===== config.mk =====
export PLATFORM = asap7
export DESIGN_NAME = merge_pair_2to1_flat
export DESIGN_NICKNAME = d
export VERILOG_FILES = /design/src/rtl/merge_pair_2to1_if.sv /design/src/rtl/merge_pair_2to1.sv /design/src/flat_wrapper.sv
export SDC_FILE = /design/constraint.sdc
export NUM_CORES = 1
export LEC_CHECK = 0
export ABC_AREA = 1
export ABC_CLOCK_PERIOD_IN_PS = 460
export BUFFER_PORTS_ARGS = -buffer_cell BUFx2_ASAP7_75t_R
export CAP_MARGIN = 20
export CORE_ASPECT_RATIO = 1.1
export CORE_MARGIN = 0.75
export CORE_UTILIZATION = 53
export CORNER = TC
export DETAILED_ROUTE_END_ITERATION = 16
export PLACE_DENSITY = 0.8
export SLEW_MARGIN = 20
export SYNTH_ARGS = -nofsm -noshare
export SYNTH_HDL_FRONTEND = slang
export SYNTH_SLANG_ARGS = --single-unit

===== constraint.sdc =====
# times in ps, capacitances in fF
create_clock -name i_clk -period 460 [get_ports i_clk]
set_input_delay 115 -clock i_clk [delete_from_list [all_inputs] [get_ports i_clk]]
set_output_delay 115 -clock i_clk [all_outputs]
set_load 2 [all_outputs]

===== src/rtl/merge_pair_2to1_if.sv =====
// merge_pair_2to1_if
// Stream-side signals of the 2:1 run merger. The interface bundles the
// read ports of the two upstream first-word-fall-through FIFOs (A and B)
// and the write port of the downstream FIFO.
//   master : merger side (reads FIFO heads, drives pops and writes)
//   slave  : FIFO side (drives heads/flags, receives pops and writes)
// Signals:
//   i_a_dout/i_b_dout   head record of FIFO A/B, valid when not empty
//   i_a_empty/i_b_empty FIFO A/B empty
//   o_a_rd_en/o_b_rd_en pop FIFO A/B
//   o_out_din           record written downstream
//   o_out_wr_en         downstream write strobe
//   i_out_prog_full     downstream programmable-full
interface merge_pair_2to1_if #(
  parameter int DATA_WIDTH = 32
);
  logic [DATA_WIDTH-1:0] i_a_dout;
  logic                  i_a_empty;
  logic                  o_a_rd_en;
  logic [DATA_WIDTH-1:0] i_b_dout;
  logic                  i_b_empty;
  logic                  o_b_rd_en;
  logic [DATA_WIDTH-1:0] o_out_din;
  logic                  o_out_wr_en;
  logic                  i_out_prog_full;

  modport master (
    input  i_a_dout, i_a_empty,
    output o_a_rd_en,
    input  i_b_dout, i_b_empty,
    output o_b_rd_en,
    output o_out_din, o_out_wr_en,
    input  i_out_prog_full
  );

  modport slave (
    output i_a_dout, i_a_empty,
    input  o_a_rd_en,
    output i_b_dout, i_b_empty,
    input  o_b_rd_en,
    input  o_out_din, o_out_wr_en,
    output i_out_prog_full
  );
endinterface


===== src/rtl/merge_pair_2to1.sv =====
// merge_pair_2to1
// Merges pairs of ascending-sorted runs (one run from FIFO A, one from
// FIFO B, each i_run_len records) into a single ascending run of twice the
// length written to a downstream FIFO. i_num_pairs run pairs are merged per
// i_start command. The sort key is the low KEY_WIDTH bits (unsigned); ties
// go to A so the merge is stable.
// Ports:
//   i_clk        clock
//   i_rst        synchronous active-high reset
//   i_start      command pulse, honoured only when idle
//   i_run_len    records per run on each side, sampled with i_start
//   i_num_pairs  run pairs to merge, sampled with i_start
//   io_fifo      upstream FIFO read ports and downstream write port
//   o_busy       block is not idle
//   o_done       one-cycle pulse when all pairs are complete
//
// state   | meaning
// --------+-----------------------------------------------------------
// IDLE    | waiting for i_start
// MERGE   | both runs pending; pop the smaller head when both present
// DRAIN_A | B run exhausted; pop the rest of the A run
// DRAIN_B | A run exhausted; pop the rest of the B run
// NEXT    | pair complete; reload counters or finish (no pops)
// DONE    | o_done pulse, then back to IDLE
module merge_pair_2to1 #(
  parameter int DATA_WIDTH    = 32,
  parameter int KEY_WIDTH     = 16,
  parameter int RUN_LEN_WIDTH = 16,
  parameter int PAIR_WIDTH    = 16
) (
  input  logic                     i_clk,
  input  logic                     i_rst,
  input  logic                     i_start,
  input  logic [RUN_LEN_WIDTH-1:0] i_run_len,
  input  logic [PAIR_WIDTH-1:0]    i_num_pairs,
  merge_pair_2to1_if.master        io_fifo,
  output logic                     o_busy,
  output logic                     o_done
);

  typedef enum logic [2:0] {
    S_IDLE,
    S_MERGE,
    S_DRAIN_A,
    S_DRAIN_B,
    S_NEXT,
    S_DONE
  } state_t;

  localparam logic [RUN_LEN_WIDTH-1:0] RL_ONE = RUN_LEN_WIDTH'(1);
  localparam logic [PAIR_WIDTH-1:0]    PR_ONE = PAIR_WIDTH'(1);

  state_t                   r_state;
  state_t                   w_state_nxt;
  logic [RUN_LEN_WIDTH-1:0] r_run_len;
  logic [RUN_LEN_WIDTH-1:0] r_rem_a;
  logic [RUN_LEN_WIDTH-1:0] r_rem_b;
  logic [PAIR_WIDTH-1:0]    r_pairs_left;
  logic [DATA_WIDTH-1:0]    r_out_din;
  logic                     r_out_wr_en;

  logic                 w_ok;
  logic                 w_a_vld;
  logic                 w_b_vld;
  logic [KEY_WIDTH-1:0] w_key_a;
  logic [KEY_WIDTH-1:0] w_key_b;
  logic                 w_a_first;
  logic                 w_cmd_empty;
  logic                 w_pop_a;
  logic                 w_pop_b;

  assign w_ok        = !io_fifo.i_out_prog_full;
  assign w_a_vld     = !io_fifo.i_a_empty;
  assign w_b_vld     = !io_fifo.i_b_empty;
  assign w_key_a     = io_fifo.i_a_dout[KEY_WIDTH-1:0];
  assign w_key_b     = io_fifo.i_b_dout[KEY_WIDTH-1:0];
  assign w_a_first   = (w_key_a <= w_key_b);
  assign w_cmd_empty = (i_run_len == '0) || (i_num_pairs == '0);

  always_ff @(posedge i_clk) begin
    if (i_rst) begin
      r_state <= S_IDLE;
    end else begin
      r_state <= w_state_nxt;
    end
  end

  // In MERGE nothing pops unless both heads are present: popping the only
  // available side could emit a record larger than one still to arrive.
  always_comb begin
    w_state_nxt = r_state;
    w_pop_a     = 1'b0;
    w_pop_b     = 1'b0;
    case (r_state)
      S_IDLE: begin
        if (i_start) begin
          w_state_nxt = w_cmd_empty ? S_DONE : S_MERGE;
        end
      end
      S_MERGE: begin
        if (w_a_vld && w_b_vld && w_ok) begin
          if (w_a_first) begin
            w_pop_a = 1'b1;
            if (r_rem_a == RL_ONE) w_state_nxt = S_DRAIN_B;
          end else begin
            w_pop_b = 1'b1;
            if (r_rem_b == RL_ONE) w_state_nxt = S_DRAIN_A;
          end
        end
      end
      S_DRAIN_A: begin
        if (w_a_vld && w_ok) begin
          w_pop_a = 1'b1;
          if (r_rem_a == RL_ONE) w_state_nxt = S_NEXT;
        end
      end
      S_DRAIN_B: begin
        if (w_b_vld && w_ok) begin
          w_pop_b = 1'b1;
          if (r_rem_b == RL_ONE) w_state_nxt = S_NEXT;
        end
      end
      S_NEXT: begin
        w_state_nxt = (r_pairs_left == PR_ONE) ? S_DONE : S_MERGE;
      end
      S_DONE: begin
        w_state_nxt = S_IDLE;
      end
      default: begin
        w_state_nxt = S_IDLE;
      end
    endcase
  end

  // Run/pair bookkeeping. The run length is kept so each new pair can
  // reload both remaining-record counters from NEXT.
  always_ff @(posedge i_clk) begin
    if (i_rst) begin
      r_run_len    <= '0;
      r_rem_a      <= '0;
      r_rem_b      <= '0;
      r_pairs_left <= '0;
    end else if ((r_state == S_IDLE) && i_start) begin
      r_run_len    <= i_run_len;
      r_rem_a      <= i_run_len;
      r_rem_b      <= i_run_len;
      r_pairs_left <= i_num_pairs;
    end else if ((r_state == S_NEXT) && (r_pairs_left != PR_ONE)) begin
      r_rem_a      <= r_run_len;
      r_rem_b      <= r_run_len;
      r_pairs_left <= r_pairs_left - PR_ONE;
    end else begin
      if (w_pop_a) r_rem_a <= r_rem_a - RL_ONE;
      if (w_pop_b) r_rem_b <= r_rem_b - RL_ONE;
    end
  end

  // One-stage output register: the popped head is written downstream on
  // the following clock; the data register holds when nothing is written.
  always_ff @(posedge i_clk) begin
    if (i_rst) begin
      r_out_wr_en <= 1'b0;
      r_out_din   <= '0;
    end else begin
      r_out_wr_en <= w_pop_a || w_pop_b;
      if (w_pop_a) begin
        r_out_din <= io_fifo.i_a_dout;
      end else if (w_pop_b) begin
        r_out_din <= io_fifo.i_b_dout;
      end
    end
  end

  assign io_fifo.o_a_rd_en   = w_pop_a;
  assign io_fifo.o_b_rd_en   = w_pop_b;
  assign io_fifo.o_out_din   = r_out_din;
  assign io_fifo.o_out_wr_en = r_out_wr_en;
  assign o_busy              = (r_state != S_IDLE);
  assign o_done              = (r_state == S_DONE);

endmodule


===== src/flat_wrapper.sv =====
// flat-port wrapper written by rule: the top's interface ports become plain ports
module merge_pair_2to1_flat 
#(
  parameter int DATA_WIDTH    = 32,
  parameter int KEY_WIDTH     = 16,
  parameter int RUN_LEN_WIDTH = 16,
  parameter int PAIR_WIDTH    = 16
)
  (i_clk, i_rst, i_start, i_run_len, i_num_pairs, o_busy, o_done, io_fifo_i_a_dout, io_fifo_i_a_empty, io_fifo_o_a_rd_en, io_fifo_i_b_dout, io_fifo_i_b_empty, io_fifo_o_b_rd_en, io_fifo_o_out_din, io_fifo_o_out_wr_en, io_fifo_i_out_prog_full);
  merge_pair_2to1_if #(.DATA_WIDTH(DATA_WIDTH)) io_fifo_i ();
  input  logic i_clk;
  input  logic i_rst;
  input  logic i_start;
  input  logic [RUN_LEN_WIDTH-1:0] i_run_len;
  input  logic [PAIR_WIDTH-1:0] i_num_pairs;
  output logic o_busy;
  output logic o_done;
  input wire logic [$bits(io_fifo_i.i_a_dout)-1:0] io_fifo_i_a_dout;
  input wire logic [$bits(io_fifo_i.i_a_empty)-1:0] io_fifo_i_a_empty;
  output wire logic [$bits(io_fifo_i.o_a_rd_en)-1:0] io_fifo_o_a_rd_en;
  input wire logic [$bits(io_fifo_i.i_b_dout)-1:0] io_fifo_i_b_dout;
  input wire logic [$bits(io_fifo_i.i_b_empty)-1:0] io_fifo_i_b_empty;
  output wire logic [$bits(io_fifo_i.o_b_rd_en)-1:0] io_fifo_o_b_rd_en;
  output wire logic [$bits(io_fifo_i.o_out_din)-1:0] io_fifo_o_out_din;
  output wire logic [$bits(io_fifo_i.o_out_wr_en)-1:0] io_fifo_o_out_wr_en;
  input wire logic [$bits(io_fifo_i.i_out_prog_full)-1:0] io_fifo_i_out_prog_full;
  assign io_fifo_i.i_a_dout = io_fifo_i_a_dout;
  assign io_fifo_i.i_a_empty = io_fifo_i_a_empty;
  assign io_fifo_o_a_rd_en = io_fifo_i.o_a_rd_en;
  assign io_fifo_i.i_b_dout = io_fifo_i_b_dout;
  assign io_fifo_i.i_b_empty = io_fifo_i_b_empty;
  assign io_fifo_o_b_rd_en = io_fifo_i.o_b_rd_en;
  assign io_fifo_o_out_din = io_fifo_i.o_out_din;
  assign io_fifo_o_out_wr_en = io_fifo_i.o_out_wr_en;
  assign io_fifo_i.i_out_prog_full = io_fifo_i_out_prog_full;
  merge_pair_2to1 #(.DATA_WIDTH(DATA_WIDTH), .KEY_WIDTH(KEY_WIDTH), .RUN_LEN_WIDTH(RUN_LEN_WIDTH), .PAIR_WIDTH(PAIR_WIDTH)) u_core (.i_clk(i_clk), .i_rst(i_rst), .i_start(i_start), .i_run_len(i_run_len), .i_num_pairs(i_num_pairs), .io_fifo(io_fifo_i), .o_busy(o_busy), .o_done(o_done));
endmodule

Yosys cells after proc, flatten, opt, wreduce, memory -nomap -nowiden:

Index checks and enable logic that the tools add are counted.

* output and inout port bits: 37
* bits of input ports: 102
* bits in writable memories: 0
* logic and storage cells: 78
* bits in registers: 100
* bits in latches: 0
* ROM bits: 0
* memories: 0

* reductions and logical operators: 20
* shift operators: 0
* bitwise gates (word level): 0
* divide/modulo/power cells: 0
* $add $sub $neg: 3
* eq/ne operators: 17
* muxes and demuxes: 30
* multipliers: 0
* order comparisons: 1

Operator list (count)
* 2-to-1 mux 16 bit: 8
* 2-to-1 mux 32 bit: 2
* == test 16 x 1 -> 1 bit (second input constant): 3
* subtractor 16 x 1 -> 16 bit (second input constant): 3
* 2-to-1 mux 3 bit: 11
* logical NOT 16 bit: 2
* <= comparator 16 bit: 1
* inequality test 16 x 1 -> 1 bit (second input constant): 1
* one-hot mux 3 bit (5 select lines): 1
* inequality test 2 x 1 -> 1 bit (second input constant): 5
* nonzero test 3 bit: 3
* AND reduction 8 bit: 1
* == test 3 x 2 -> 1 bit (second input constant): 2
* == test 3 bit (second input constant): 2
* logical AND 1 bit: 6
* 2-to-1 mux 1 bit: 6
* one-hot mux 1 bit (2 select lines): 2
* nonzero test 2 bit: 2
* == test 3 x 1 -> 1 bit (second input constant): 1
* logical NOT 1 bit: 3
* logical NOT 3 bit: 1
* inequality test 3 x 1 -> 1 bit (second input constant): 1
* inequality test 3 bit (second input constant): 1
* logical OR 1 bit: 2
* inequality test 2 bit (second input constant): 1

Longest topological paths before layout:

Gate-level depths: netlist (run 1).

* depth in word-level cells: 8
* gate-level depth with buffers: 15
* depth with buffers taken out: 14

Worst setup path after synthesis (run 1):

No wires, ideal clock.

* path kind: input to output
* start: input port io_fifo_i_b_dout[9]
* end: output port io_fifo_o_a_rd_en
* data arrival time: 344.4 ps
* setup slack: 0.6 ps
* buffers on the path: 1
* cell stages on the path: 11
* cell sequence: INVx2 NOR2x1 INVx1 NAND2x1 NOR2x2 NAND2x1 NOR2x1 AOI21x1 OAI21x1 OAI21x1 BUFx2

* longest elaborated chain between the ends: 4

Ends and longest elaborated chain
* start, declared: RTL line flat_wrapper.sv:21 `input wire logic [$bits(io_fifo_i.i_b_dout)-1:0] io_fifo_i_b_dout;`
* <= comparator 16 bit: RTL line merge_pair_2to1.sv:77 `assign w_a_first = (w_key_a <= w_key_b);`
* 2-to-1 mux 1 bit: RTL line merge_pair_2to1.sv:102 `if (w_a_first) begin`
* 2-to-1 mux 1 bit: RTL line merge_pair_2to1.sv:101 `if (w_a_vld && w_b_vld && w_ok) begin`
* one-hot mux 1 bit (2 select lines): RTL line merge_pair_2to1.sv:94 `case (r_state)`
* end, declared: RTL line flat_wrapper.sv:20 `output wire logic [$bits(io_fifo_i.o_a_rd_en)-1:0] io_fifo_o_a_rd_en;`

No other way between the ends.

Worst setup path in the final report (run 1):

* start: input port io_fifo_i_b_dout[14]
* end: output port io_fifo_o_b_rd_en

* longest elaborated chain between the ends: 4

Ends and longest elaborated chain
* <= comparator 16 bit: RTL line merge_pair_2to1.sv:77
* 2-to-1 mux 1 bit: RTL line merge_pair_2to1.sv:102
* 2-to-1 mux 1 bit: RTL line merge_pair_2to1.sv:101
* one-hot mux 1 bit (2 select lines): RTL line merge_pair_2to1.sv:94
* end, declared: RTL line flat_wrapper.sv:23 `output wire logic [$bits(io_fifo_i.o_b_rd_en)-1:0] io_fifo_o_b_rd_en;`

No other way between the ends.

==> results of run 1 <==
## cell usage after synthesis, types with 6 or more instances
master and count:
BUFx2 38, OAI21x1 65, DFFHQNx1 100, NOR2x1 130
INVx1 166, NAND2x1 121, OA21x2 44, AOI21x1 92
XNOR2x2 13, AO21x1 56, OR3x1 6, AND3x1 29
XOR2x2 22, AO32x1 9, AND4x1 10, OR4x1 13
AND2x2 30
## worst max-delay path, delay by kind of cell
kind	cells	cell delay (ps)
simple gates	5	103
buf+inv	2	41
compound gates	2	39
xor+xnor	1	35
## worst max path at each step
stage / from / to / slack (ps) / cells past startpoint
floorplan: io_fifo_i_b_dout[9] / io_fifo_o_a_rd_en / 0.6 / 11
global placement: io_fifo_i_b_dout[14] / io_fifo_o_a_rd_en / 6 / 9
detailed placement: io_fifo_i_b_dout[9] / io_fifo_o_a_rd_en / 2 / 12
CTS: io_fifo_i_b_dout[9] / io_fifo_o_a_rd_en / 2 / 12
global route: io_fifo_i_b_dout[9] / io_fifo_o_b_rd_en / -1 / 13
finish: io_fifo_i_b_dout[14] / io_fifo_o_b_rd_en / 9 / 10
## state kept, by name, indices dropped and copies added (netlist names)
name	flops
u_core.io_fifo.o_out_din	32
u_core.r_pairs_left	16
u_core.r_rem_a	16
u_core.r_rem_b	16
u_core.r_run_len	16
u_core.r_state	3
u_core.io_fifo.o_out_wr_en	1
## final cells by class
class / count / share of cell area
clock buffers: 10 / 0.0109
clock inverters: 5 / 0.00738
inverters: 167 / 0.0588
multi-input cells: 673 / 0.558
flip-flops and latches: 100 / 0.234
well taps: 110 / 0.0258
repair buffers: 164 / 0.105
## logic make-up (layout without fill, tap and decap cells)
family | after synthesis | after routing | share of synthesized area
XOR/XNOR | 39 | 39 | 0.0577
buffers and inverters | 211 | 346 | 0.0986
AND/OR/NAND/NOR | 356 | 356 | 0.299
AO/OA/AOI/OAI | 278 | 278 | 0.279
flip-flops | 100 | 100 | 0.266
## power breakdown
part / switching, W / internal [W] / leakage (nW)
Clock: 0.0000967 / 0.0000641 / 2.39
Combinational: 0.000554 / 0.000485 / 79.5
Sequential: 0.0000660 / 0.000383 / 22.3
## per-stage QoR
stage          setup slack, ps  instance area (µm²)   util  hold slack (ps)
6_report                  9.42                  124  0.614             56.9
5_1_grt                 -0.951                  124  0.614             59.1
4_1_cts                   1.93                  124  0.611             57.0
3_5_place_dp              1.94                  122  0.600             57.8
3_3_place_gp              5.99                  122  0.600             57.1
2_1_floorplan            0.623                  109      -             54.6
## layout by cell type, fill, tap and decap left out, types with 21 or more instances in the layout
cell / Yosys / layout
AO21x1: 56 / 56
BUFx3: 3 / 21
AND3x1: 29 / 29
XOR2x2: 22 / 22
DFFHQNx1: 100 / 100
OAI21x1: 65 / 65
AOI21x1: 92 / 92
NAND2x1: 121 / 121
AND2x2: 30 / 30
BUFx2: 38 / 135
OA21x2: 44 / 44
NOR2x1: 130 / 130
INVx1: 166 / 166
## timing repair
action,4_1_cts,5_1_grt
endpoints found under the setup margin,0,2
setup buffers,0,6
gates resized for setup,0,2
## per-layer routing
layer | vias up | global-route usage | wire length [µm]
M1 | 3400 | - | -
M2 | 4340 | 0.241 | 795
M3 | 418 | 0.219 | 1070
M4 | 81 | 0.0330 | 237
M5 | 2 | 0.0263 | 53
M6 | 0 | 0 | 0
M7 | - | 0 | 0
==> flow_summary.yaml, run 1 <==
placed_design:
  place_congestion: 0.548
  dp_hpwl_um: 1620
  io_buffers: 138
  placed_cells: 1208
routing:
  wirelength_um: 2160
  drc: 0
  firstDrtPassIters: 4
  vias_per_cell: 6.71
  routedWlPerCell_um: 1.76
  ant_nets: 0
  num_vias: 8241
  drt_iter0_drc: 116
yosys:
  synth_largest_area_cell: "DFFHQNx1"
  synth_top_area_share: 0.266
  ys_async_sr_fraction: 0
  syn-cell-area_um2: 109
  synthCells: 984
  synthTopCellsByArea: "DFFHQNx1, NOR2x1, AOI21x1"
  synth_nets: 1086
  syn_area_per_cell_um2: 0.111
  synth.distinct_cells: 34
  yosys_warnings: 1
  yosysSeqAreaShare: 0.266
  synth-seq-cells: 100
  synth_flop_cell: "DFFHQNx1"
timing:
  maxSlewViolCount: 0
  hold_violations: 0
  setup_tns_ps: 0
  worst_pin_slew_ps: 155
  fmax_ghz: 2.22
  max_slew_margin: 0.515
  setup_violations: 0
  finalCritPeriodShare: 0.980
  period_needed_ps: 451
  skew_ps: 6.87
clock_tree:
  cts_made_buffers: 9
  cts.sinks: 100
  cts_tree: "done"
  h-tree-depth: 3
  clk_pin_slew_ps: 30
  cts_buffer_depth: 2
  insertion_delay_ps: 70
  clockRootBuffer: "BUFx4"
  postCtsHoldBufs: 0
outcome:
  status: "finished, final reports clean"
setup_path:
  r2r_start: "u_core.r_pairs_left[4]"
  ff2ff_setup_slack_ps: 42
  worst_r2r_endpoint: "u_core.r_pairs_left[4]"
  start_kind: "primary input"
  worstPathMaxFanout: 3
  reg2reg_depth: 9
  path_cells: "BUFx2 > XOR2x2 > NOR2x1 > NAND2x1 > NOR2x1 > AOI21x1 > NOR2x1 > NAND2x1 > OAI21x1 > BUFx3"
  cp_slowest_cell: "XOR2x2"
  crit_required_ps: 345
  path_class: "in -> out"
  endpoint_kind: "output port"
  cp_common_cell: "NOR2x1"
  slowest_delay_ps: 35
  arrival_ps: 336
global_route:
  overflow: 0
  grt_pass1_vias: 8033
  grt_max_degree: 51
  grt.total_usage: 0.107
  grt_pass1_wl_um: 3570
finish:
  nNetsFinal: 1217
  fillers: 1113
  insertedDiodeCount: 0
  area_growth_pct: 13.7
  seqCellArea_um2: 29.2
  drive_gt1_frac: 0.269
  final_cells: 1229
  multi_input_area_um2: 69.5
floorplan:
  floorplan.initialDensity: 0.539
  num_rows: 55
  die_width_um: 15.2
  die_h_um: 16.6
  pin_count: 139
  core-area_um2: 203
  die_area_um2: 252
pwr:
  p_total_w: 0.00165
  power-per-cell-area_mw_per_mm2: 13200
  peakVddDrop_uv: 4340
  p_leak_nw: 104
hold_path:
  hold_end: "u_core.r_rem_a[7]"
  hp-class: "reg -> reg"
  hold_depth: 1
  hold_path.startpoint: "u_core.r_rem_a[7]"
run:
  maxCapViolCount: 0
(Power assumes the default switching activity.)
==> inputs of run 2 (changes only) <==
--- a/config.mk
+++ b/config.mk
@@ -11,10 +11,10 @@
 export CAP_MARGIN = 20
 export CORE_ASPECT_RATIO = 1.1
 export CORE_MARGIN = 0.75
-export CORE_UTILIZATION = 53
+export CORE_UTILIZATION = 50
 export CORNER = TC
 export DETAILED_ROUTE_END_ITERATION = 16
-export PLACE_DENSITY = 0.8
+export PLACE_DENSITY = 0.76
 export SLEW_MARGIN = 20
 export SYNTH_ARGS = -nofsm -noshare
 export SYNTH_HDL_FRONTEND = slang
==> flow_summary.yaml, run 2 (synthesized netlist as in run 1, its figures left out) <==
outcome:
  status: "finished, final reports clean"
finish:
  fillers: 1242
  largest_register_ffs: 32
  drive_gt1_frac: 0.271
  multi_input_area_um2: 69.5
  insertedDiodeCount: 0
  seqCellArea_um2: 29.2
  area_growth_pct: 13.8
  nNetsFinal: 1219
  final_common_cell: "INVx1"
  final_cell_mix: "INVx1, BUFx2, NOR2x1, NAND2x1, DFFHQNx1"
timing:
  maxSlewViolCount: 0
  skew_ps: 7.23
  rsz0062_at_grt: "no"
  period_needed_ps: 450
  fmax_ghz: 2.22
  setup_violations: 0
  worst_pin_slew_ps: 135
  whs_ps: 57.5
  finalCritPeriodShare: 0.978
  max_slew_margin: 0.578
  setup_tns_ps: 0
  hold_violations: 0
routing:
  m2_length_um: 880
  wl_m4_um: 205
  drt_iter0_drc: 175
  firstDrtPassIters: 4
  num_vias: 8277
  drc: 0
  wl_m3_um: 1030
  vias_per_cell: 6.70
  routedWlPerCell_um: 1.76
  ant_nets: 0
  wirelength_um: 2170
  routed.top_layer: "M5"
global_route:
  grt_pass1_vias: 7761
  grt_max_degree: 44
  grt.total_usage: 0.103
  overflow: 0
  grt_pass1_wl_um: 3550
clock_tree:
  cts_tree: "done"
  insertion_delay_ps: 71
  h-tree-depth: 3
  postCtsHoldBufs: 0
  clk_pin_slew_ps: 34
  post_cts_resize_count: 0
  clockRootBuffer: "BUFx4"
  cts.sinks: 100
  cts_buffer_depth: 2
  cts_made_buffers: 9
setup_path:
  cp_common_cell: "NOR2x1"
  cp_slowest_cell: "XOR2x2"
  slowest_delay_ps: 35
  worstPathMaxFanout: 3
  path_cells: "BUFx2 > XOR2x2 > NOR2x1 > NAND2x1 > NOR2x1 > AOI21x1 > NOR2x1 > NAND2x1 > OAI21x1 > BUFx2"
  crit_required_ps: 345
  endpoint_kind: "output port"
  arrival_ps: 335
  path_delay_family: "simple AND/OR/NAND/NOR gates"
  crit_buf_inv: 2
  start_kind: "primary input"
  path_class: "in -> out"
floorplan:
  die_area_um2: 266
  num_rows: 57
  floorplan.initialDensity: 0.505
  die_h_um: 17.0
  pin_count: 139
  core-area_um2: 217
  die_width_um: 15.6
run:
  maxCapViolCount: 0
pwr:
  p_leak_nw: 104
  peakVddDrop_uv: 4540
  power-per-cell-area_mw_per_mm2: 13300
placed_design:
  dp_hpwl_um: 1640
  io_buffers: 138
  place_congestion: 0.551
hold_path:
  hp-class: "reg -> reg"
run 2: repair_timing:
item,4_1_cts,5_1_grt
endpoints found under the hold margin,0,0
setup buffers,0,2
setup endpoints to repair,0,2
run 2: worst paths after layout:
path | startpoint | endpoint | slack (ps) | cells after the start
setup / recovery | io_fifo_i_b_dout[14] | io_fifo_o_b_rd_en | 10 | 10
hold / removal | u_core.r_rem_a[7] | u_core.r_rem_a[7] | 58 | 1
setup reg to reg | u_core.r_pairs_left[4] | u_core.r_rem_b[7] | 42 | 9
hold reg to reg | u_core.r_rem_a[7] | u_core.r_rem_a[7] | 58 | 1
run 2: per-stage QoR:
stage | instance area [µm²] | instances | worst slack (ps) | util | power [W]
6_report | 125 | 1236 | 10.1 | 0.574 | 0.00165
5_1_grt | 125 | 1236 | 0.0222 | 0.574 | 0.00172
4_1_cts | 124 | 1234 | 5.20 | 0.573 | 0.00165
3_5_place_dp | 122 | 1218 | 4.08 | 0.563 | 0.00150
3_3_place_gp | 122 | 1218 | 7.50 | 0.563 | 0.00149
2_1_floorplan | 109 | 984 | 0.623 | - | 0.00138
run 2: metal layers:
layer,GRT usage,vias to the layer above
M1,-,3407
M2,0.244,4341
M3,0.204,457
M4,0.0273,72
M5,0.0264,0
M6,0,0
M7,0,-
run 2: area by class of cell:
| class | instances | share of cell area |
|---|---|---|
| multi-input combinational | 673 | 0.558 |
| sequential | 100 | 0.234 |
| tap | 114 | 0.0267 |
| inverter | 167 | 0.0588 |
| clock inverter | 6 | 0.00937 |
| clock buffer | 10 | 0.00902 |
| timing repair buffer | 166 | 0.104 |
run 2: where the power goes:
part           internal [W]  switching (W)
sequential         0.000383      0.0000656
clock             0.0000554       0.000105
combinational      0.000489       0.000553
run 2: worst reg2reg max path, delay by kind of cell (launching register included):
kind,cells,stage delay (ps)
AO/OA/AOI/OAI,2,59
AND/OR/NAND/NOR,5,201
flip-flops,1,78
buffers and inverters,2,63
